This run uses the ASAP7 PDK with modified .lib files. The gates' delay, capacitance and power values were changed, so the results differ from those of the original ASAP7. The other PDK files (.lef, .gds, wire RC) are unchanged.

==> config.mk <==
export PLATFORM = asap7
export DESIGN_NAME = lsu
export DESIGN_NICKNAME = d
export VERILOG_FILES = /design/src/rtl/lsu.sv
export SDC_FILE = /design/constraint.sdc
export NUM_CORES = 1
export LEC_CHECK = 0
export ABC_AREA = 1
export BC_NLDM_LIB_FILES = /design/modified/asap7sc7p5t_AO_RVT_FF_nldm_211120.lib /design/modified/asap7sc7p5t_INVBUF_RVT_FF_nldm_220122.lib /design/modified/asap7sc7p5t_OA_RVT_FF_nldm_211120.lib /design/modified/asap7sc7p5t_SIMPLE_RVT_FF_nldm_211120.lib /design/modified/asap7sc7p5t_SEQ_RVT_FF_nldm_220123.lib
export BUFFER_PORTS_ARGS = -buffer_cell BUFx2_ASAP7_75t_R
export CAP_MARGIN = 20
export CORE_MARGIN = 1.5
export CORE_UTILIZATION = 60
export CORNER = BC
export CTS_CLUSTER_DIAMETER = 8
export CTS_CLUSTER_SIZE = 30
export DETAILED_ROUTE_END_ITERATION = 16
export PLACE_DENSITY = 0.89
export SETUP_SLACK_MARGIN = 10.0
export SLEW_MARGIN = 20
export SYNTH_ARGS = -nofsm -noshare
export SYNTH_HDL_FRONTEND = slang
export SYNTH_SLANG_ARGS = --single-unit
==> constraint.sdc <==
# times in ps, capacitances in fF
create_clock -name clk -period 670 [get_ports clk]
set_input_delay 67 -clock clk [delete_from_list [all_inputs] [get_ports clk]]
set_output_delay 67 -clock clk [all_outputs]
set_load 1 [all_outputs]
==> src/rtl/lsu.sv <==
// Memory-access stage: forwards ALU results and runs one req/ack memory transaction per load/store.
// Latency: 1 cycle for non-memory ops, at least 2 cycles from accept for loads/stores; in_ready is low while a request is outstanding.
module lsu #(
    parameter int XLEN = 64
) (
    input  logic            clk,
    input  logic            rst,
    input  logic            in_valid,
    output logic            in_ready,
    input  logic [14:0]     op_ir,
    input  logic [XLEN-1:0] alu_out,
    input  logic [XLEN-1:0] rs2,
    output logic            dmem_req,
    output logic            dmem_we,
    output logic [XLEN-1:0] dmem_addr,
    output logic [7:0]      dmem_be,
    output logic [XLEN-1:0] dmem_wdata,
    input  logic            dmem_ack,
    input  logic [XLEN-1:0] dmem_rdata,
    output logic            out_valid,
    output logic [XLEN-1:0] out_data,
    output logic            out_rd_we,
    output logic [1:0]      out_exc
);
    typedef enum logic [1:0] {IDLE, REQ, RESP} state_t;

    localparam logic [6:0] OP_LOAD  = 7'b0000011;
    localparam logic [6:0] OP_STORE = 7'b0100011;
    localparam logic [6:0] OP_AMO   = 7'b0101111;

    state_t            state_q, state_d;
    logic              dmem_req_q, dmem_req_d;
    logic              dmem_we_q, dmem_we_d;
    logic [XLEN-1:0]   dmem_addr_q, dmem_addr_d;
    logic [7:0]        dmem_be_q, dmem_be_d;
    logic [XLEN-1:0]   dmem_wdata_q, dmem_wdata_d;
    logic              out_valid_q, out_valid_d;
    logic [XLEN-1:0]   out_data_q, out_data_d;
    logic              out_rd_we_q, out_rd_we_d;
    logic [1:0]        out_exc_q, out_exc_d;
    logic [2:0]        off_q, off_d;
    logic [1:0]        size_q, size_d;
    logic              uns_q, uns_d;
    logic              ld_q, ld_d;

    logic              accept;
    logic [2:0]        funct3;
    logic [2:0]        off;
    logic [1:0]        sz;
    logic              misal;
    logic [7:0]        be_mask;
    logic [XLEN-1:0]   shifted;
    logic [XLEN-1:0]   ld_val;
    logic              unused_funct;

    assign unused_funct = ^op_ir[14:10];
    assign in_ready     = (state_q != REQ);
    assign accept       = in_valid && in_ready;
    assign funct3       = op_ir[9:7];
    assign off          = alu_out[2:0];
    assign sz           = funct3[1:0];

    always_comb begin
        misal   = 1'b0;
        be_mask = 8'h01;
        case (sz)
            2'd0: begin misal = 1'b0;        be_mask = 8'h01; end
            2'd1: begin misal = off[0];      be_mask = 8'h03; end
            2'd2: begin misal = |off[1:0];   be_mask = 8'h0F; end
            default: begin misal = |off;     be_mask = 8'hFF; end
        endcase
    end

    // Load data is extracted from the lanes remembered at accept time.
    always_comb begin
        shifted = dmem_rdata >> {off_q, 3'b000};
        ld_val  = shifted;
        case (size_q)
            2'd0: ld_val = uns_q ? {56'd0, shifted[7:0]}  : {{56{shifted[7]}},  shifted[7:0]};
            2'd1: ld_val = uns_q ? {48'd0, shifted[15:0]} : {{48{shifted[15]}}, shifted[15:0]};
            2'd2: ld_val = uns_q ? {32'd0, shifted[31:0]} : {{32{shifted[31]}}, shifted[31:0]};
            default: ld_val = shifted;
        endcase
    end

    always_comb begin
        state_d      = state_q;
        dmem_req_d   = dmem_req_q;
        dmem_we_d    = dmem_we_q;
        dmem_addr_d  = dmem_addr_q;
        dmem_be_d    = dmem_be_q;
        dmem_wdata_d = dmem_wdata_q;
        out_valid_d  = 1'b0;
        out_data_d   = out_data_q;
        out_rd_we_d  = 1'b0;
        out_exc_d    = 2'd0;
        off_d        = off_q;
        size_d       = size_q;
        uns_d        = uns_q;
        ld_d         = ld_q;

        if (state_q == REQ) begin
            if (dmem_ack) begin
                dmem_req_d  = 1'b0;
                state_d     = RESP;
                out_valid_d = 1'b1;
                out_rd_we_d = ld_q;
                out_data_d  = ld_q ? ld_val : '0;
            end
        end else if (state_q == RESP) begin
            state_d = IDLE;
        end

        if (accept) begin
            state_d     = RESP;
            out_valid_d = 1'b1;
            out_data_d  = '0;
            if (op_ir[6:0] == OP_LOAD || op_ir[6:0] == OP_STORE) begin
                if ((op_ir[6:0] == OP_LOAD && funct3 == 3'd7) ||
                    (op_ir[6:0] == OP_STORE && funct3[2])) begin
                    out_exc_d = 2'd2;
                end else if (misal) begin
                    out_exc_d = 2'd1;
                end else begin
                    state_d      = REQ;
                    out_valid_d  = 1'b0;
                    dmem_req_d   = 1'b1;
                    dmem_we_d    = (op_ir[6:0] == OP_STORE);
                    dmem_addr_d  = {alu_out[XLEN-1:3], 3'b000};
                    dmem_be_d    = be_mask << off;
                    dmem_wdata_d = rs2 << {off, 3'b000};
                    off_d        = off;
                    size_d       = sz;
                    uns_d        = funct3[2];
                    ld_d         = (op_ir[6:0] == OP_LOAD);
                end
            end else if (op_ir[6:0] == OP_AMO) begin
                out_exc_d = 2'd2;
            end else begin
                out_data_d  = alu_out;
                out_rd_we_d = 1'b1;
            end
        end
    end

    always_ff @(posedge clk) begin
        if (rst) begin
            state_q      <= IDLE;
            dmem_req_q   <= 1'b0;
            dmem_we_q    <= 1'b0;
            dmem_addr_q  <= '0;
            dmem_be_q    <= 8'd0;
            dmem_wdata_q <= '0;
            out_valid_q  <= 1'b0;
            out_data_q   <= '0;
            out_rd_we_q  <= 1'b0;
            out_exc_q    <= 2'd0;
            off_q        <= 3'd0;
            size_q       <= 2'd0;
            uns_q        <= 1'b0;
            ld_q         <= 1'b0;
        end else begin
            state_q      <= state_d;
            dmem_req_q   <= dmem_req_d;
            dmem_we_q    <= dmem_we_d;
            dmem_addr_q  <= dmem_addr_d;
            dmem_be_q    <= dmem_be_d;
            dmem_wdata_q <= dmem_wdata_d;
            out_valid_q  <= out_valid_d;
            out_data_q   <= out_data_d;
            out_rd_we_q  <= out_rd_we_d;
            out_exc_q    <= out_exc_d;
            off_q        <= off_d;
            size_q       <= size_d;
            uns_q        <= uns_d;
            ld_q         <= ld_d;
        end
    end

    assign dmem_req   = dmem_req_q;
    assign dmem_we    = dmem_we_q;
    assign dmem_addr  = dmem_addr_q;
    assign dmem_be    = dmem_be_q;
    assign dmem_wdata = dmem_wdata_q;
    assign out_valid  = out_valid_q;
    assign out_data   = out_data_q;
    assign out_rd_we  = out_rd_we_q;
    assign out_exc    = out_exc_q;
endmodule

==> asap7_excerpts/config.mk <==
# Some lines of asap7/config.mk
# A value set with ?= is a default, which the design's own settings replace.
export DONT_USE_CELLS          = *x1p*_ASAP7* *xp*_ASAP7*
export DONT_USE_CELLS          += SDF* ICG*
export IO_PLACER_H             ?= M4
export IO_PLACER_V             ?= M5
export PLACE_DENSITY ?= 0.60
export MIN_ROUTING_LAYER       ?= M2
export MIN_CLK_ROUTING_LAYER   ?= M4
export MAX_ROUTING_LAYER       ?= M7
==> asap7_excerpts/tech.lef <==
# Some lines of asap7/lef/asap7_tech_1x_201209.lef
LAYER M2
  TYPE ROUTING ;
  DIRECTION HORIZONTAL ;
  WIDTH 0.018 ;
  PITCH 0.045 0.036 ;
END M2
LAYER M3
  TYPE ROUTING ;
  DIRECTION VERTICAL ;
  PITCH 0.036 ;
  WIDTH 0.018 ;
END M3
LAYER M4
  TYPE ROUTING ;
  DIRECTION HORIZONTAL ;
  PITCH 0.048 ;
  WIDTH 0.024 ;
END M4
LAYER M5
  TYPE ROUTING ;
  DIRECTION VERTICAL ;
  PITCH 0.048 ;
  WIDTH 0.024 ;
END M5
LAYER M6
  TYPE ROUTING ;
  DIRECTION HORIZONTAL ;
  PITCH 0.064 ;
  WIDTH 0.032 ;
END M6
LAYER M7
  TYPE ROUTING ;
  DIRECTION VERTICAL ;
  PITCH 0.064 ;
  WIDTH 0.032 ;
  TYPE ROUTING ;
  DIRECTION VERTICAL ;
END M7
# Some lines of asap7/lef/asap7sc7p5t_28_R_1x_220121a.lef
SITE asap7sc7p5t
  CLASS CORE ;
  SIZE 0.054 BY 0.270 ;
END asap7sc7p5t
==> asap7_excerpts/setRC.tcl <==
# Some lines of asap7/setRC.tcl
# kohm/um and fF/um, for estimates until the routed wires are extracted.
set_layer_rc -layer M2 -resistance 4.62311E-02 -capacitance 1.84542E-01
set_layer_rc -layer M3 -resistance 3.63251E-02 -capacitance 1.53955E-01
set_layer_rc -layer M4 -resistance 2.03083E-02 -capacitance 1.89434E-01
set_layer_rc -layer M5 -resistance 1.93005E-02 -capacitance 1.71593E-01
set_layer_rc -layer M6 -resistance 1.18619E-02 -capacitance 1.76146E-01
set_layer_rc -layer M7 -resistance 1.25311E-02 -capacitance 1.47030E-01
set_wire_rc -signal -resistance 3.23151E-02 -capacitance 1.73323E-01
set_wire_rc -clock -resistance 5.13971E-02 -capacitance 1.44549E-01
==> asap7_excerpts/modified/cells.lib <==
/* Modified .lib (not the original ASAP7 values) */
/* Excerpt of the modified library that the flow read. It holds, for a selection of cell families,
   the type with the most total area after synthesis (run 1). It also covers part of the worst setup
   path after synthesis (run 1). Delay tables are given for some arcs of that path, cut to the rows
   and columns near its slews and loads. Where several tables fit an arc's edges, the slowest sets
   its delay; tables that set no delay on this path are left out. The other tables are samples, cut
   to their first index points. Units and nominal conditions, the same in each file, are given once.
   Everything else is left out. */
/* /design/modified/asap7sc7p5t_AO_RVT_FF_nldm_211120.lib (modified) */
library (asap7sc7p5t_AO_RVT_FF_nldm_211120) {
  delay_model : table_lookup;
  capacitive_load_unit (1,ff);
  leakage_power_unit : "1pW";
  time_unit : "1ps";
  voltage_unit : "1V";
  input_threshold_pct_fall : 50;
  input_threshold_pct_rise : 50;
  nom_voltage : 0.77;
  output_threshold_pct_fall : 50;
  output_threshold_pct_rise : 50;
  slew_lower_threshold_pct_fall : 10;
  slew_lower_threshold_pct_rise : 10;
  slew_upper_threshold_pct_fall : 90;
  slew_upper_threshold_pct_rise : 90;
  lu_table_template (delay_template_7x7_x1) {
    variable_1 : input_net_transition;
    variable_2 : total_output_net_capacitance;
  }
  power_lut_template (power_template_7x7_x1) {
    variable_1 : input_transition_time;
    variable_2 : total_output_net_capacitance;
  }
  cell (AO21x1_ASAP7_75t_R) {
    area : 0.08748;
    pin (Y) {
      direction : output;
      function : "(A1 * A2) + (B)";
      max_capacitance : 46.08;
      timing () {
        related_pin : "B";
        timing_sense : positive_unate;
        timing_type : combinational;
        when : "(!A1 * A2)";
        cell_fall (delay_template_7x7_x1) {
          index_1 ("10, 20, 40");
          index_2 ("1.44, 2.88, 5.76");
          values ( \
            "13.1655, 15.888, 20.8766", \
            "14.6849, 17.4238, 22.4148", \
            "17.0677, 19.8629, 24.8928" \
          );
        }
      }
    }
    pin (A1) {
      direction : input;
      capacitance : 0.76261;
    }
    pin (A2) {
      direction : input;
      capacitance : 0.780033;
    }
    pin (B) {
      direction : input;
      capacitance : 0.780389;
    }
  }
  cell (AOI21x1_ASAP7_75t_R) {
    area : 0.11664;
    leakage_power () {
      value : 101.799;
    }
    pin (Y) {
      direction : output;
      function : "(!A1 * !B) + (!A2 * !B)";
      max_capacitance : 23.04;
      internal_power () {
        related_pin : "B";
        when : "(!A1 * !A2)";
        rise_power (power_template_7x7_x1) {
          index_1 ("5, 10, 20");
          index_2 ("0.36, 0.72, 1.44");
          values ( \
            "0.363776, 0.369132, 0.374698", \
            "0.357654, 0.360625, 0.365867", \
            "0.362408, 0.363471, 0.365379" \
          );
        }
      }
    }
    pin (A1) {
      direction : input;
      capacitance : 1.52494;
    }
    pin (A2) {
      direction : input;
      capacitance : 1.34042;
    }
    pin (B) {
      direction : input;
      capacitance : 1.52719;
    }
  }
}
/* /design/modified/asap7sc7p5t_INVBUF_RVT_FF_nldm_220122.lib (modified) */
library (asap7sc7p5t_INVBUF_RVT_FF_nldm_211120) {
  lu_table_template (delay_template_7x7_x1) {
    variable_1 : input_net_transition;
    variable_2 : total_output_net_capacitance;
  }
  cell (BUFx2_ASAP7_75t_R) {
    area : 0.0729;
    leakage_power () {
      value : 135.687;
    }
    pin (Y) {
      direction : output;
      function : "A";
      max_capacitance : 92.16;
      timing () {
        related_pin : "A";
        timing_sense : positive_unate;
        timing_type : combinational;
        cell_rise (delay_template_7x7_x1) {
          index_1 ("10, 20, 40");
          index_2 ("11.52, 23.04");
          values ( \
            "37.9637, 58.2471", \
            "41.5637, 61.8615", \
            "46.7125, 67.0192" \
          );
        }
      }
    }
    pin (A) {
      direction : input;
      capacitance : 0.709762;
    }
  }
  cell (INVx1_ASAP7_75t_R) {
    area : 0.04374;
    leakage_power () {
      value : 44.6842;
    }
    pin (Y) {
      direction : output;
      function : "!A";
      max_capacitance : 46.08;
    }
    pin (A) {
      direction : input;
      capacitance : 1.02557;
    }
  }
  cell (INVx2_ASAP7_75t_R) {
    area : 0.05832;
    pin (Y) {
      direction : output;
      function : "!A";
      max_capacitance : 92.16;
      timing () {
        related_pin : "A";
        timing_sense : negative_unate;
        timing_type : combinational;
        cell_fall (delay_template_7x7_x1) {
          index_1 ("5, 10, 20");
          index_2 ("2.88, 5.76");
          values ( \
            "6.63873, 10.2603", \
            "8.23928, 11.9376", \
            "10.5348, 15.1416" \
          );
        }
      }
    }
    pin (A) {
      direction : input;
      capacitance : 1.98067;
    }
  }
}
/* /design/modified/asap7sc7p5t_OA_RVT_FF_nldm_211120.lib (modified) */
library (asap7sc7p5t_OA_RVT_FF_nldm_211120) {
  lu_table_template (delay_template_7x7_x1) {
    variable_1 : input_net_transition;
    variable_2 : total_output_net_capacitance;
  }
  power_lut_template (power_template_7x7_x1) {
    variable_1 : input_transition_time;
    variable_2 : total_output_net_capacitance;
  }
  cell (OAI21x1_ASAP7_75t_R) {
    area : 0.11664;
    leakage_power () {
      value : 140.109;
    }
    pin (Y) {
      direction : output;
      function : "(!A1 * !A2) + (!B)";
      max_capacitance : 46.08;
      timing () {
        related_pin : "A2";
        timing_sense : negative_unate;
        timing_type : combinational;
        cell_fall (delay_template_7x7_x1) {
          index_1 ("40, 80");
          index_2 ("0.72, 1.44, 2.88");
          values ( \
            "7.6263, 9.28343, 12.134", \
            "9.21015, 11.3385, 14.9678" \
          );
        }
      }
      internal_power () {
        related_pin : "B";
        when : "(!A1 * A2)";
        rise_power (power_template_7x7_x1) {
          index_1 ("5, 10, 20");
          index_2 ("0.72, 1.44, 2.88");
          values ( \
            "0.376598, 0.38388, 0.394008", \
            "0.367874, 0.372268, 0.381552", \
            "0.367978, 0.371313, 0.374787" \
          );
        }
      }
    }
    pin (A1) {
      direction : input;
      capacitance : 1.46227;
    }
    pin (A2) {
      direction : input;
      capacitance : 1.27313;
    }
    pin (B) {
      direction : input;
      capacitance : 1.62709;
    }
  }
}
/* /design/modified/asap7sc7p5t_SIMPLE_RVT_FF_nldm_211120.lib (modified) */
library (asap7sc7p5t_SIMPLE_RVT_FF_nldm_250407) {
  lu_table_template (delay_template_7x7) {
    variable_1 : input_net_transition;
    variable_2 : total_output_net_capacitance;
  }
  cell (AND2x2_ASAP7_75t_R) {
    area : 0.08748;
    cell_leakage_power : 116.979;
    leakage_power () {
      value : 116.979;
    }
    pin (Y) {
      direction : output;
      function : "(A * B)";
      max_capacitance : 92.16;
    }
    pin (A) {
      direction : input;
      capacitance : 0.605114;
    }
    pin (B) {
      direction : input;
      capacitance : 0.617402;
    }
  }
  cell (AND2x4_ASAP7_75t_R) {
    area : 0.1458;
    pin (Y) {
      direction : output;
      function : "(A * B)";
      max_capacitance : 184.32;
      timing () {
        related_pin : "A";
        timing_sense : positive_unate;
        timing_type : combinational;
        cell_fall (delay_template_7x7) {
          index_1 ("10, 20");
          index_2 ("2.88, 5.76, 11.52, 23.04");
          values ( \
            "16.6092, 18.9301, 22.9018, 30.1608", \
            "20.0446, 22.3636, 26.3395, 33.5955" \
          );
        }
      }
    }
    pin (A) {
      direction : input;
      capacitance : 1.20727;
    }
    pin (B) {
      direction : input;
      capacitance : 1.16341;
    }
  }
  cell (NAND2x1_ASAP7_75t_R) {
    area : 0.08748;
    cell_leakage_power : 112.455;
    leakage_power () {
      value : 112.455;
    }
    pin (Y) {
      direction : output;
      function : "(!A) + (!B)";
      max_capacitance : 46.08;
    }
    pin (A) {
      direction : input;
      capacitance : 1.39188;
    }
    pin (B) {
      direction : input;
      capacitance : 1.39391;
    }
  }
  cell (NAND2x2_ASAP7_75t_R) {
    area : 0.1458;
    pin (Y) {
      direction : output;
      function : "(!A) + (!B)";
      max_capacitance : 92.16;
      timing () {
        related_pin : "A";
        timing_sense : negative_unate;
        timing_type : combinational;
        cell_rise (delay_template_7x7) {
          index_1 ("5, 10, 20");
          index_2 ("2.88, 5.76, 11.52");
          values ( \
            "11.1779, 15.6817, 24.5371", \
            "13.0853, 17.6179, 26.5004", \
            "16.8531, 21.5819, 30.4922" \
          );
        }
      }
    }
    pin (A) {
      direction : input;
      capacitance : 2.70783;
    }
    pin (B) {
      direction : input;
      capacitance : 2.86607;
    }
  }
  cell (NOR2x1_ASAP7_75t_R) {
    area : 0.08748;
    cell_leakage_power : 87.1585;
    leakage_power () {
      value : 87.1585;
    }
    pin (Y) {
      direction : output;
      function : "(!A * !B)";
      max_capacitance : 46.08;
    }
    pin (A) {
      direction : input;
      capacitance : 1.20928;
    }
    pin (B) {
      direction : input;
      capacitance : 1.22565;
    }
  }
  cell (NOR3x2_ASAP7_75t_R) {
    area : 0.2916;
    pin (Y) {
      direction : output;
      function : "(!A * !B * !C)";
      max_capacitance : 92.16;
      timing () {
        related_pin : "C";
        timing_sense : negative_unate;
        timing_type : combinational;
        cell_rise (delay_template_7x7) {
          index_1 ("10, 20, 40");
          index_2 ("1.44, 2.88, 5.76");
          values ( \
            "8.32747, 9.97743, 13.1738", \
            "9.57928, 11.3903, 14.7587", \
            "11.1633, 13.22, 16.9568" \
          );
        }
      }
    }
    pin (A) {
      direction : input;
      capacitance : 3.21952;
    }
    pin (B) {
      direction : input;
      capacitance : 3.14734;
    }
    pin (C) {
      direction : input;
      capacitance : 2.92139;
    }
  }
  cell (OR2x2_ASAP7_75t_R) {
    area : 0.08748;
    cell_leakage_power : 108.935;
    leakage_power () {
      value : 108.935;
    }
    pin (Y) {
      direction : output;
      function : "(A) + (B)";
      max_capacitance : 92.16;
      timing () {
        related_pin : "A";
        timing_sense : positive_unate;
        timing_type : combinational;
        cell_rise (delay_template_7x7) {
          index_1 ("5, 10, 20");
          index_2 ("1.44, 2.88");
          values ( \
            "18.426, 21.4643", \
            "20.4393, 23.4697", \
            "24.2338, 27.2642" \
          );
        }
      }
    }
    pin (A) {
      direction : input;
      capacitance : 0.614307;
    }
    pin (B) {
      direction : input;
      capacitance : 0.612085;
    }
  }
  cell (TIELOx1_ASAP7_75t_R) {
    area : 0.04374;
    cell_leakage_power : 1.46794;
    leakage_power () {
      value : 1.46794;
    }
    pin (L) {
      direction : output;
      function : "0";
    }
  }
}
/* /design/modified/asap7sc7p5t_SEQ_RVT_FF_nldm_220123.lib (modified) */
library (asap7sc7p5t_SEQ_RVT_FF_nldm_220123) {
  lu_table_template (delay_template_7x7) {
    variable_1 : input_net_transition;
    variable_2 : total_output_net_capacitance;
  }
  power_lut_template (passive_power_template_7x1) {
    variable_1 : input_transition_time;
  }
  cell (DFFHQNx1_ASAP7_75t_R) {
    area : 0.2916;
    leakage_power () {
      value : 132.614;
    }
    pin (QN) {
      direction : output;
      function : "IQN";
      max_capacitance : 46.08;
      timing () {
        related_pin : "CLK";
        timing_sense : non_unate;
        timing_type : rising_edge;
        cell_rise (delay_template_7x7) {
          index_1 ("5, 10");
          index_2 ("0.72, 1.44");
          values ( \
            "33.7549, 37.0862", \
            "35.3278, 38.6193" \
          );
        }
      }
    }
    pin (CLK) {
      direction : input;
      capacitance : 0.558551;
      internal_power () {
        when : "(!D * !QN)";
        fall_power (passive_power_template_7x1) {
          index_1 ("5, 10");
          values ( \
            "0.576651, 0.571996" \
          );
        }
      }
    }
    pin (D) {
      direction : input;
      capacitance : 0.664844;
    }
    ff (IQN,IQNN) {
      clocked_on : "CLK";
      next_state : "!D";
    }
  }
}
(results with the modified .lib)
Use of the excerpt's cells after synthesis (run 1).
Instances and area: DFFHQNx1 (count 212, area 61.819 um2); AOI21x1 (count 273, area 31.843 um2); AO21x1 (count 239, area 20.908 um2); OAI21x1 (count 153, area 17.846 um2); INVx1 (count 339, area 14.828 um2); NOR2x1 (count 131, area 11.460 um2); NAND2x1 (count 117, area 10.235 um2); BUFx2 (count 119, area 8.675 um2); AND2x2 (count 50, area 4.374 um2); AND2x4 (count 2, area 0.292 um2); NAND2x2 (count 2, area 0.292 um2); NOR3x2 (count 1, area 0.292 um2); INVx2 (count 4, area 0.233 um2); OR2x2 (count 2, area 0.175 um2); TIELOx1 (count 1, area 0.044 um2); types not in the excerpt (19) (count 279, area 35.531 um2); total (count 1924, area 218.846 um2).

Cell delays on the worst setup path before layout (run 1). Ideal clock, no wire load.

Kind: input to register. Input arrival: 67.0 ps.

Arc by arc: BUFx6f (arc A -> Y, transitions fall -> fall, input transition 0.0 ps, load 8.57 fF, arc delay 17.2 ps, output arrival 84.2 ps); NAND2x2 (arc A -> Y, transitions fall -> rise, input transition 14.2 ps, load 3.26 fF, arc delay 15.3 ps, output arrival 99.5 ps); INVx2 (arc A -> Y, transitions rise -> fall, input transition 18.6 ps, load 3.95 fF, arc delay 11.9 ps, output arrival 111.3 ps); AO21x1 (arc B -> Y, transitions fall -> fall, input transition 14.8 ps, load 2.52 fF, arc delay 15.9 ps, output arrival 127.3 ps); AND2x4 (arc A -> Y, transitions fall -> fall, input transition 11.3 ps, load 6.28 fF, arc delay 19.7 ps, output arrival 147.0 ps); NOR3x2 (arc C -> Y, transitions fall -> rise, input transition 11.9 ps, load 2.98 fF, arc delay 10.4 ps, output arrival 157.4 ps); BUFx4f (arc A -> Y, transitions rise -> rise, input transition 17.1 ps, load 7.81 fF, arc delay 26.0 ps, output arrival 183.4 ps); BUFx2 (arc A -> Y, transitions rise -> rise, input transition 19.9 ps, load 12.72 fF, arc delay 43.6 ps, output arrival 227.0 ps); OAI21x1 (arc A2 -> Y, transitions rise -> fall, input transition 53.8 ps, load 1.52 fF, arc delay 10.2 ps, output arrival 237.2 ps); AOI21x1 (arc B -> Y, transitions fall -> rise, input transition 16.7 ps, load 0.66 fF, arc delay 7.5 ps, output arrival 244.7 ps).

Arrival time: 244.7 ps. Data required time: 654.7 ps. Path slack: 409.9 ps.

(results with the modified .lib)
==> summary.txt, run 1 <==
Worst vdd ir -> 1.72 mV
Fraction of the cycle the final worst path needs -> 0.582
Post-detailed-route via-to-cell ratio -> 7.63
Endpoint kind of the worst setup timing path -> flip-flop
Fraction of power consumed by the clock network -> 0.353
Total die area -> 488 µm²
Remaining antenna violation count -> 0
Power Internal -> 0.620 mW
Power density relative to cell area -> 3890 mW/mm²
Mapped cell area -> 219 µm²
CTS tree -> built
Max Clk Rate -> 2560 MHz
Routed Wire Length -> 6520 µm
Final weighted congestion in routability-driven placement -> 0.638
Worst r2r path cells -> 8
Actual slew at the worst max-slew pin -> 217 ps
Worst-path maximum fanout -> 46
Logic pwr share -> 0.263
Total setup violations reported at the end of the flow -> 0
Hold Crit Depth -> 5
Class of the worst hold path -> primary input to flip-flop
Net switching power figure -> 0.398 mW
Sequential cell area -> 61.9 µm²
Worst Setup Path Type -> flip-flop to flip-flop
Post-CTS clock slew at the launch and capture registers of the worst setup and hold paths -> 33 ps
Hold Path End -> dmem_wdata[53]
Total of fill cells in the finished design -> 1,587
Worst clock skew -> 10.8 ps
Post-layout min period -> 390 ps
Die Ht -> 22.1 µm
H-tree depth -> 1
Latest clock arrival within the worst-skew pair -> 101 ps
Final count of pins violating max slew -> 0
Fraction of final layout cells with drive strength greater than 1 -> 0.369
Pre-CTS worst setup slack -> 226 ps
Io pins -> 418
Standard-cell row count -> 70
Setup Fix Bufs, Post-CTS -> 0
RSZ-0062 raised after global routing -> no
Layout Area Growth over Synthesis -> 19.7%
Worst hold path startpoint -> rs2[37]
Horizontal die dimension -> 22.1 µm
Relative slew slack -> 0.321
Standard cell core area -> 360 µm²
Mapped Avg Cell Area -> 0.114 µm²
IO Port Bufs -> 409
Antenna diode count -> 0
Worst R2R Start -> state_q[1]
Total Nets Final -> 2,590
First-pass GRT wire length -> 9560 µm
Remaining global-route overflow -> 0
Switching share of power -> 0.391
Sink count of the clock tree -> 212
Buffer type at the clock tree root -> BUFx4_ASAP7_75t_R
DRC -> 0
Count of state elements after synthesis -> 212
Endpoint of the worst-slack reg-to-reg timing path -> out_data[29]
Number of violations reported at the end of detailed-routing iteration 0 -> 482
Multi-input logic area -> 128 µm²
Final design instance area without fill -> 262 µm²
Arrival time at the worst endpoint -> 481 ps
Final critical-path setup slack -> 280 ps
Deepest clock path buffer count -> 3
Inserted Clock Buffers -> 16
Number of warnings reported in the yosys synthesis log -> 1
Sequential-to-total area share from yosys stat -> 0.282
Iteration count of the initial detailed-routing pass -> 4
Largest net degree at the start of global routing -> 64
Dpl cell area -> 243 µm²
Count of mapped cells out of synthesis -> 1,924
Count of different cell masters after synthesis -> 34
Global Route Usage Sum -> 0.154
Vias in the first global route -> 17,500
Launching element type of the critical path -> flip-flop
Leak pwr -> 215 nW
Wire length per cell -> 2.58 µm
Status -> finished clean
Vias post-DR -> 19,300
Final count of hold timing violations -> 0
HPWL reported at the end of detailed placement -> 4770 µm
Number of maximum-capacitance violations -> 0
Layout Utilization -> 0.727
Starting density of the core -> 0.607
Total negative slack for setup checks -> 0 ps
Required time at the endpoint of the critical path -> 761 ps
Sequential Power Share -> 0.384
Register-to-register setup slack -> 280 ps
Total power -> 1.02 mW
layer usage:
layer	routed length, µm	global-route usage
M7	0	0
M6	0	0
M5	393	0.0512
M4	1070	0.0702
M3	3220	0.326
M2	1840	0.301
state kept, by name, summed over array words and instances (netlist names):
name	flops
dmem_addr	61
dmem_be	8
dmem_req	1
dmem_wdata	64
dmem_we	1
ld_q	1
off_q	3
out_data	64
out_exc	2
out_rd_we	1
out_valid	1
size_q	2
state_q	2
uns_q	1
synthesized netlist by cell type, drive strengths merged:
master | count | area share
OA211 | 34 | 0.018
NAND2 | 119 | 0.048
AO21 | 239 | 0.096
AOI22 | 5 | 0.0033
AOI211 | 11 | 0.0088
AOI21 | 273 | 0.15
OA22 | 11 | 0.0073
OA21 | 105 | 0.049
OAI21 | 153 | 0.082
AO22 | 10 | 0.0060
OR2 | 2 | 0.00080
NOR2 | 132 | 0.053
NOR3 | 2 | 0.0021
AO211 | 1 | 0.0011
BUF | 166 | 0.064
AND4 | 3 | 0.0014
AOI221 | 1 | 0.00093
DFFHQN | 212 | 0.28
TIELO | 1 | 0.00020
AND2 | 52 | 0.021
OR3 | 1 | 0.00040
INV | 343 | 0.069
AO31 | 32 | 0.034
AND3 | 16 | 0.0064
cell families (layout without fill, tap and decap cells):
| family | after synthesis | in the layout | synth area share |
|---|---|---|---|
| AO/OA/AOI/OAI | 875 | 875 | 0.451 |
| buffers and inverters | 509 | 972 | 0.133 |
| AND/OR/NAND/NOR | 327 | 327 | 0.134 |
| flip-flops | 212 | 212 | 0.282 |
| other | 1 | 3 | 0.000200 |
cell usage in the layout (no fill, tap or decap), types with 16 or more instances in the layout:
cell	count
BUFx2_ASAP7_75t_R	566
INVx1_ASAP7_75t_R	335
AOI21x1_ASAP7_75t_R	273
AO21x1_ASAP7_75t_R	239
DFFHQNx1_ASAP7_75t_R	210
OAI21x1_ASAP7_75t_R	153
NOR2x1_ASAP7_75t_R	130
NAND2x1_ASAP7_75t_R	117
OA21x2_ASAP7_75t_R	105
AND2x2_ASAP7_75t_R	50
OA211x2_ASAP7_75t_R	34
AO31x2_ASAP7_75t_R	32
BUFx3_ASAP7_75t_R	18
AND3x1_ASAP7_75t_R	16
power groups by stage:
stage	Sequential [mW]	Clock (mW)	Combinational (mW)
floorplan	0.404	0	0.179
global placement	0.405	0	0.239
global route	0.391	0.371	0.276
CTS	0.390	0.357	0.261
finish	0.391	0.359	0.268
detailed placement	0.405	0	0.243
how the worst max path moves through the flow:
stage,startpoint,end,slack [ps],cells after the start
2_1_floorplan,op_ir[8],dmem_addr[54],410,10
3_3_place_gp,alu_out[2],dmem_be[0],215,8
3_5_place_dp,alu_out[2],dmem_wdata[47],226,10
4_1_cts,state_q[1],out_data[53],275,8
5_1_grt,off_q[1],out_data[20],271,9
6_report,state_q[1],out_data[29],280,8
worst max-delay path, cell delays in order (launching register included):
cell	delay (ps)
DFFHQNx1_ASAP7_75t_R	47
INVx1_ASAP7_75t_R	16
NOR2x1_ASAP7_75t_R	13
INVx2_ASAP7_75t_R	12
AND2x4_ASAP7_75t_R	42
NOR2x2_ASAP7_75t_R	67
INVx1_ASAP7_75t_R	116
OA21x2_ASAP7_75t_R	27
OA21x2_ASAP7_75t_R	12
timing repair:
item,4_1_cts,5_1_grt
hold buffers,152,7
hold endpoints to repair,147,8
gates resized for setup,0,0
layout make-up:
cell class | instances | share of cell area
Inverter | 343 | 0.0578
Clock buffer | 19 | 0.0131
Tap cell | 140 | 0.0156
Tie cell | 3 | 0.000501
Multi-Input combinational cell | 1202 | 0.489
Timing Repair Buffer | 601 | 0.179
Sequential cell | 212 | 0.236
Clock inverter | 9 | 0.00863
stage by stage:
step | hold slack (ps) | cells
after floorplan | 39.1 | 1926
after global placement | 40.3 | 2332
after detailed placement | 40.2 | 2337
after CTS | 0.0329 | 2517
after global routing | 0.0893 | 2529
final | 2.80 | 2529
(Power assumes the default switching activity.)
==> run 2: changes to the inputs <==
--- a/config.mk
+++ b/config.mk
@@ -10,12 +10,12 @@
 export BUFFER_PORTS_ARGS = -buffer_cell BUFx2_ASAP7_75t_R
 export CAP_MARGIN = 20
 export CORE_MARGIN = 1.5
-export CORE_UTILIZATION = 60
+export CORE_UTILIZATION = 50
 export CORNER = BC
 export CTS_CLUSTER_DIAMETER = 8
 export CTS_CLUSTER_SIZE = 30
 export DETAILED_ROUTE_END_ITERATION = 16
-export PLACE_DENSITY = 0.89
+export PLACE_DENSITY = 0.79
 export SETUP_SLACK_MARGIN = 10.0
 export SLEW_MARGIN = 20
 export SYNTH_ARGS = -nofsm -noshare
==> constraint.sdc (replaced) <==
# times in ps, capacitances in fF
create_clock -name clk -period 328 [get_ports clk]
set_input_delay 32.8 -clock clk [delete_from_list [all_inputs] [get_ports clk]]
set_output_delay 32.8 -clock clk [all_outputs]
set_load 1 [all_outputs]
(results with the modified .lib)
==> summary.txt, run 2 (synthesized netlist as in run 1, its figures left out) <==
Required time at the endpoint of the critical path -> 423 ps (-338 ps)
Fraction of final layout cells with drive strength greater than 1 -> 0.502 (+0.133)
Cts repair resizes -> 0 (unchanged)
Post-layout min period -> 312 ps (-78.4 ps)
Number of maximum-capacitance violations -> 0 (unchanged)
Wire length per cell -> 2.49 µm (-3.3%)
CTS tree -> built
Total of fill cells in the finished design -> 1,673 (+5.4%)
Final count of pins violating max slew -> 0 (unchanged)
Post-detailed-route via-to-cell ratio -> 7.14 (-6.4%)
Amount of wire on M4 after detailed routing -> 1240 µm (+16%)
Latest clock arrival within the worst-skew pair -> 104 ps (+3 ps)
Worst Setup Path Type -> flip-flop to flip-flop
DRC -> 0 (unchanged)
Final critical-path setup slack -> 16.2 ps (-264 ps)
Most common cell after layout, fill and taps aside -> BUFx2_ASAP7_75t_R
Pre-CTS worst setup slack -> 47.3 ps (-178 ps)
Deepest clock path buffer count -> 3 (unchanged)
H-tree depth -> 1 (unchanged)
Total setup violations reported at the end of the flow -> 0 (unchanged)
Largest net degree at the start of global routing -> 85 (+33%)
Io pins -> 418 (unchanged)
Leak pwr -> 266 nW (+24%)
Arrival time at the worst endpoint -> 407 ps (-74 ps)
Sink count of the clock tree -> 212 (unchanged)
Worst vdd ir -> 4.91 mV (+190%)
Dpl cell area -> 247 µm² (+1.5%)
Cell type with the highest occurrence count on the critical path -> BUFx2_ASAP7_75t_R
Final design instance area without fill -> 308 µm² (+18%)
Status -> finished clean
Standard cell core area -> 434 µm² (+21%)
Post-CTS clock slew at the launch and capture registers of the worst setup and hold paths -> 22 ps (-10 ps)
Worst clock skew -> 6.03 ps (-4.76 ps)
CP max stage delay -> 62 ps (-54 ps)
Critical path cell sequence -> BUFx6f > BUFx6f > AND2x2 > AOI21x1 > BUFx2 > AO22x1 > BUFx2 > AOI21x1 > BUFx2 > OA21x2 > OA21x2 > BUFx2
RSZ-0062 raised after global routing -> no
Critical Path Slowest Stage Cell -> DFFHQNx3_ASAP7_75t_R
Final count of hold timing violations -> 0 (unchanged)
Total Nets Final -> 3,223 (+24%)
Vias post-DR -> 22,700 (+18%)
Layout Area Growth over Synthesis -> 40.7%
Global Route Usage Sum -> 0.149 (-0.00502)
Routed Wire Length -> 7920 µm (+22%)
IO Port Bufs -> 409 (unchanged)
Max Clk Rate -> 3210 MHz (+25%)
Highest-count cells in the layout ignoring fill and taps -> BUFx2_ASAP7_75t_R (1,160), INVx1_ASAP7_75t_R (334), AOI21x1_ASAP7_75t_R (273)
Remaining global-route overflow -> 0 (unchanged)
Iteration count of the initial detailed-routing pass -> 4 (unchanged)
Relative slew slack -> 0.364 (+0.0429)
Total die area -> 572 µm² (+17%)
Inserted Clock Buffers -> 18 (+2)
Total negative slack for setup checks -> 0 ps (unchanged)
Buffer type at the clock tree root -> BUFx4_ASAP7_75t_R
Die Ht -> 23.9 µm (+8.2%)
Vias in the first global route -> 19,400 (+11%)
Launching element type of the critical path -> flip-flop
Starting density of the core -> 0.504 (-0.104)
Endpoint kind of the worst setup timing path -> flip-flop
Standard-cell row count -> 77 (+10%)
Actual slew at the worst max-slew pin -> 204 ps (-13.7 ps)
M2 Wirelength -> 2210 µm (+20%)
Class of the worst hold path -> primary input to flip-flop
HPWL reported at the end of detailed placement -> 4980 µm (+4.4%)
Remaining antenna violation count -> 0 (unchanged)
Final weighted congestion in routability-driven placement -> 0.616 (-3.5%)
Antenna diode count -> 0 (unchanged)
Horizontal die dimension -> 23.9 µm (+8.2%)
First-pass GRT wire length -> 10,800 µm (+13%)
Fraction of the cycle the final worst path needs -> 0.951 (+0.368)
M3 wire length -> 4040 µm (+26%)
Number of violations reported at the end of detailed-routing iteration 0 -> 546 (+13%)
Worst-path maximum fanout -> 24 (-48%)
Power density relative to cell area -> 7180 mW/mm² (+85%)
-- run 2: changes by cell type in the layout (fill, tap and decap cells not counted), moves of 2 or more --
cell	before	now
BUFx24_ASAP7_75t_R	5	3
INVx5_ASAP7_75t_R	0	3
BUFx8_ASAP7_75t_R	14	17
BUFx16f_ASAP7_75t_R	2	0
INVx3_ASAP7_75t_R	1	3
BUFx3_ASAP7_75t_R	18	45
BUFx6f_ASAP7_75t_R	9	25
BUFx2_ASAP7_75t_R	566	1160
CKINVDCx10_ASAP7_75t_R	2	0
-- run 2: critical path, delay by kind of cell (launching register included) --
kind | cells | cell delay, ps
AO/OA/AOI/OAI | 5 | 55
buffers and inverters | 6 | 151
AND/OR/NAND/NOR | 1 | 22
flip-flops | 1 | 62
-- run 2: per-layer routing --
layer / global-route usage / share of wire
M2: 0.303 / 0.28
M3: 0.320 / 0.51
M4: 0.0601 / 0.16
M5: 0.0403 / 0.054
M6: 0 / 0
M7: 0 / 0
-- run 2: timing repair --
| action | CTS | global route |
|---|---|---|
| hold buffers | 485 | 268 |
| setup endpoints to repair | 0 | 4 |
| endpoints found under the hold margin | 210 | 113 |
| setup buffers | 0 | 6 |
-- run 2: per-stage QoR --
stage | power (mW) | util | cells | hold WS, ps
final | 2.21 | 0.709 | 3178 | 3.99
after detailed placement | 1.33 | 0.568 | 2386 | 40.7
after global routing | 2.25 | 0.709 | 3178 | -0.545
after floorplan | 1.19 | - | 1926 | 33.2
after global placement | 1.32 | 0.568 | 2386 | 40.2
after CTS | 2.11 | 0.661 | 2903 | -42.3
-- run 2: area by class of cell --
cell class                      instances  area, µm²  area share
Clock inverter                          9       1.01     0.00327
Inverter                              343       15.1      0.0492
Sequential cell                       212       61.9       0.201
Multi-Input combinational cell       1202        128       0.416
Tap cell                              154       4.49      0.0146
Clock buffer                           23       4.18      0.0136
Timing Repair Buffer                 1232       93.0       0.302
Tie cell                                3      0.131    0.000426
-- run 2: report_power, final --
group          switching [mW]  internal [mW]  leakage, nW
combinational           0.388          0.307          229
clock                   0.430          0.287         6.70
sequential             0.0150          0.783         30.7
-- run 2: path summary, 6_finish.rpt --
path | endpoint | startpoint | slack [ps] | depth (start not counted)
min reg2reg | state_q[1] | state_q[1] | 42 | 1
min | dmem_be[5] | op_ir[7] | 4 | 6
max | out_data[5] | off_q[0] | 16 | 12
max reg2reg | out_data[5] | off_q[0] | 16 | 12
==> run 3: changes to the inputs <==
--- a/config.mk
+++ b/config.mk
@@ -15,6 +15,7 @@
 export CTS_CLUSTER_DIAMETER = 8
 export CTS_CLUSTER_SIZE = 30
 export DETAILED_ROUTE_END_ITERATION = 16
+export MAX_ROUTING_LAYER = M5
 export PLACE_DENSITY = 0.79
 export SETUP_SLACK_MARGIN = 10.0
 export SLEW_MARGIN = 20
(results with the modified .lib)
==> summary.txt, run 3 (synthesized netlist as in run 1, its figures left out) <==
Buffer type at the clock tree root -> BUFx4_ASAP7_75t_R
Total die area -> 572 µm² (unchanged)
Dpl cell area -> 247 µm² (+0.27%)
Worst clock skew -> 10.2 ps (+4.18 ps)
Remaining global-route overflow -> 0 (unchanged)
Layout Utilization -> 0.714 (+0.00574)
Leak pwr -> 268 nW (+0.77%)
Post-layout min period -> 317 ps (+5.16 ps)
Power density relative to cell area -> 7170 mW/mm² (about the same)
Fraction of the cycle the final worst path needs -> 0.966 (+0.0157)
Horizontal die dimension -> 23.9 µm (unchanged)
Layout Area Growth over Synthesis -> 41.8%
Highest-count cells in the layout ignoring fill and taps -> BUFx2_ASAP7_75t_R (1,174), INVx1_ASAP7_75t_R (334), AOI21x1_ASAP7_75t_R (273)
Amount of wire on M4 after detailed routing -> 1270 µm (+1.7%)
Global Route Usage Sum -> 0.195 (+0.0460)
Worst Setup Path Type -> flip-flop to flip-flop
Endpoint kind of the worst setup timing path -> flip-flop
Fraction of final layout cells with drive strength greater than 1 -> 0.503 (+0.00148)
Remaining antenna violation count -> 0 (unchanged)
Launching element type of the critical path -> flip-flop
Total negative slack for setup checks -> 0 ps (unchanged)
Max Clk Rate -> 3150 MHz (-1.6%)
Starting density of the core -> 0.504 (unchanged)
Latest clock arrival within the worst-skew pair -> 105 ps (about the same)
Final design instance area without fill -> 310 µm² (+0.81%)
Worst-path maximum fanout -> 81 (+240%)
Post-CTS clock slew at the launch and capture registers of the worst setup and hold paths -> 30 ps (+8 ps)
Total of fill cells in the finished design -> 1,609 (-3.8%)
Most common cell after layout, fill and taps aside -> BUFx2_ASAP7_75t_R
Wire length per cell -> 2.55 µm (+2.2%)
Total setup violations reported at the end of the flow -> 0 (unchanged)
Arrival time at the worst endpoint -> 423 ps (+16 ps)
Total power -> 2.23 mW (+0.74%)
Number of maximum-capacitance violations -> 0 (unchanged)
Sink count of the clock tree -> 212 (unchanged)
H-tree depth -> 1 (unchanged)
RSZ-0062 raised after global routing -> no
CTS tree -> built
Status -> finished clean
Top layer reached by signal wires -> M5
Required time at the endpoint of the critical path -> 434 ps (+11 ps)
M2 Wirelength -> 2260 µm (+2.0%)
Actual slew at the worst max-slew pin -> 191 ps (-12.6 ps)
Iteration count of the initial detailed-routing pass -> 5 (+1)
Relative slew slack -> 0.403 (+0.0394)
M3 wire length -> 4210 µm (+4.3%)
Antenna diode count -> 0 (unchanged)
Number of violations reported at the end of detailed-routing iteration 0 -> 532 (-2.6%)
Final count of pins violating max slew -> 0 (unchanged)
Io pins -> 418 (unchanged)
Standard-cell row count -> 77 (unchanged)
Class of the worst hold path -> primary input to flip-flop
First-pass GRT wire length -> 10,800 µm (+0.33%)
Vias in the first global route -> 19,500 (+0.47%)
Total Nets Final -> 3,233 (+0.31%)
Die Ht -> 23.9 µm (unchanged)
Worst vdd ir -> 6.57 mV (+34%)
Routed Wire Length -> 8120 µm (+2.5%)
DRC -> 0 (unchanged)
Final standard cell count with taps included and fillers excluded -> 3,187 (+0.28%)
Deepest clock path buffer count -> 3 (unchanged)
IO Port Bufs -> 409 (unchanged)
Post-detailed-route via-to-cell ratio -> 7.22 (+1.1%)
HPWL reported at the end of detailed placement -> 4980 µm (+0.11%)
Largest net degree at the start of global routing -> 85 (unchanged)
Vias post-DR -> 23,000 (+1.4%)
Final weighted congestion in routability-driven placement -> 0.711 (+15%)
Placed Instances -> 2,385 (-0.042%)
Standard cell core area -> 434 µm² (unchanged)
Final count of hold timing violations -> 0 (unchanged)
Inserted Clock Buffers -> 17 (-1)
run 3: metal layers:
metal	up-vias	global-route usage
M2	11900	0.303
M5	0	0.0364
M1	8469	-
M3	2199	0.331
M4	404	0.0525
M7	-	-
M6	0	-
run 3: area by class of cell:
class | count | area (µm²) | share of cell area
Sequential cell | 212 | 61.9 | 0.199
Inverter | 343 | 15.1 | 0.0488
Timing Repair Buffer | 1243 | 94.6 | 0.305
Clock inverter | 10 | 2.86 | 0.00921
Clock buffer | 20 | 3.24 | 0.0104
Multi-Input combinational cell | 1202 | 128 | 0.413
Tie cell | 3 | 0.131 | 0.000423
Tap cell | 154 | 4.49 | 0.0145
run 3: metrics by stage:
| step | setup WS (ps) | hold WS (ps) |
|---|---|---|
| after floorplan | 88.5 | 33.2 |
| after global placement | 51.8 | 40.2 |
| after detailed placement | 48.5 | 40.1 |
| after CTS | 18.0 | -43.2 |
| after global routing | 11.3 | -0.118 |
| final | 11.0 | 2.36 |
run 3: final timing paths:
| kind | to | slack, ps | from | cells after the start |
|---|---|---|---|---|
| max | out_data[5] | 11 | off_q[0] | 11 |
| min | out_data[15] | 2 | dmem_rdata[39] | 8 |
| max reg2reg | out_data[5] | 11 | off_q[0] | 11 |
| min reg2reg | state_q[1] | 43 | state_q[1] | 1 |
run 3: repair_timing:
item                                   CTS  global route
setup buffers                            0             5
hold buffers                           489           277
endpoints found under the hold margin  211           109
setup endpoints to repair                0            13
gates resized for setup                  0             0
run 3: worst max-delay path: stages (launching register included):
cell,delay [ps]
DFFHQNx3_ASAP7_75t_R,66
BUFx24_ASAP7_75t_R,42
AND2x2_ASAP7_75t_R,40
AOI21x1_ASAP7_75t_R,8
BUFx2_ASAP7_75t_R,22
AO22x1_ASAP7_75t_R,13
BUFx2_ASAP7_75t_R,19
AOI21x1_ASAP7_75t_R,5
BUFx2_ASAP7_75t_R,24
OA21x2_ASAP7_75t_R,11
OA21x2_ASAP7_75t_R,13
BUFx2_ASAP7_75t_R,17
run 3: report_power, final:
part | switching, mW | internal, mW | leakage, nW
sequential | 0.0150 | 0.784 | 30.7
clock | 0.482 | 0.243 | 5.97
combinational | 0.392 | 0.310 | 232
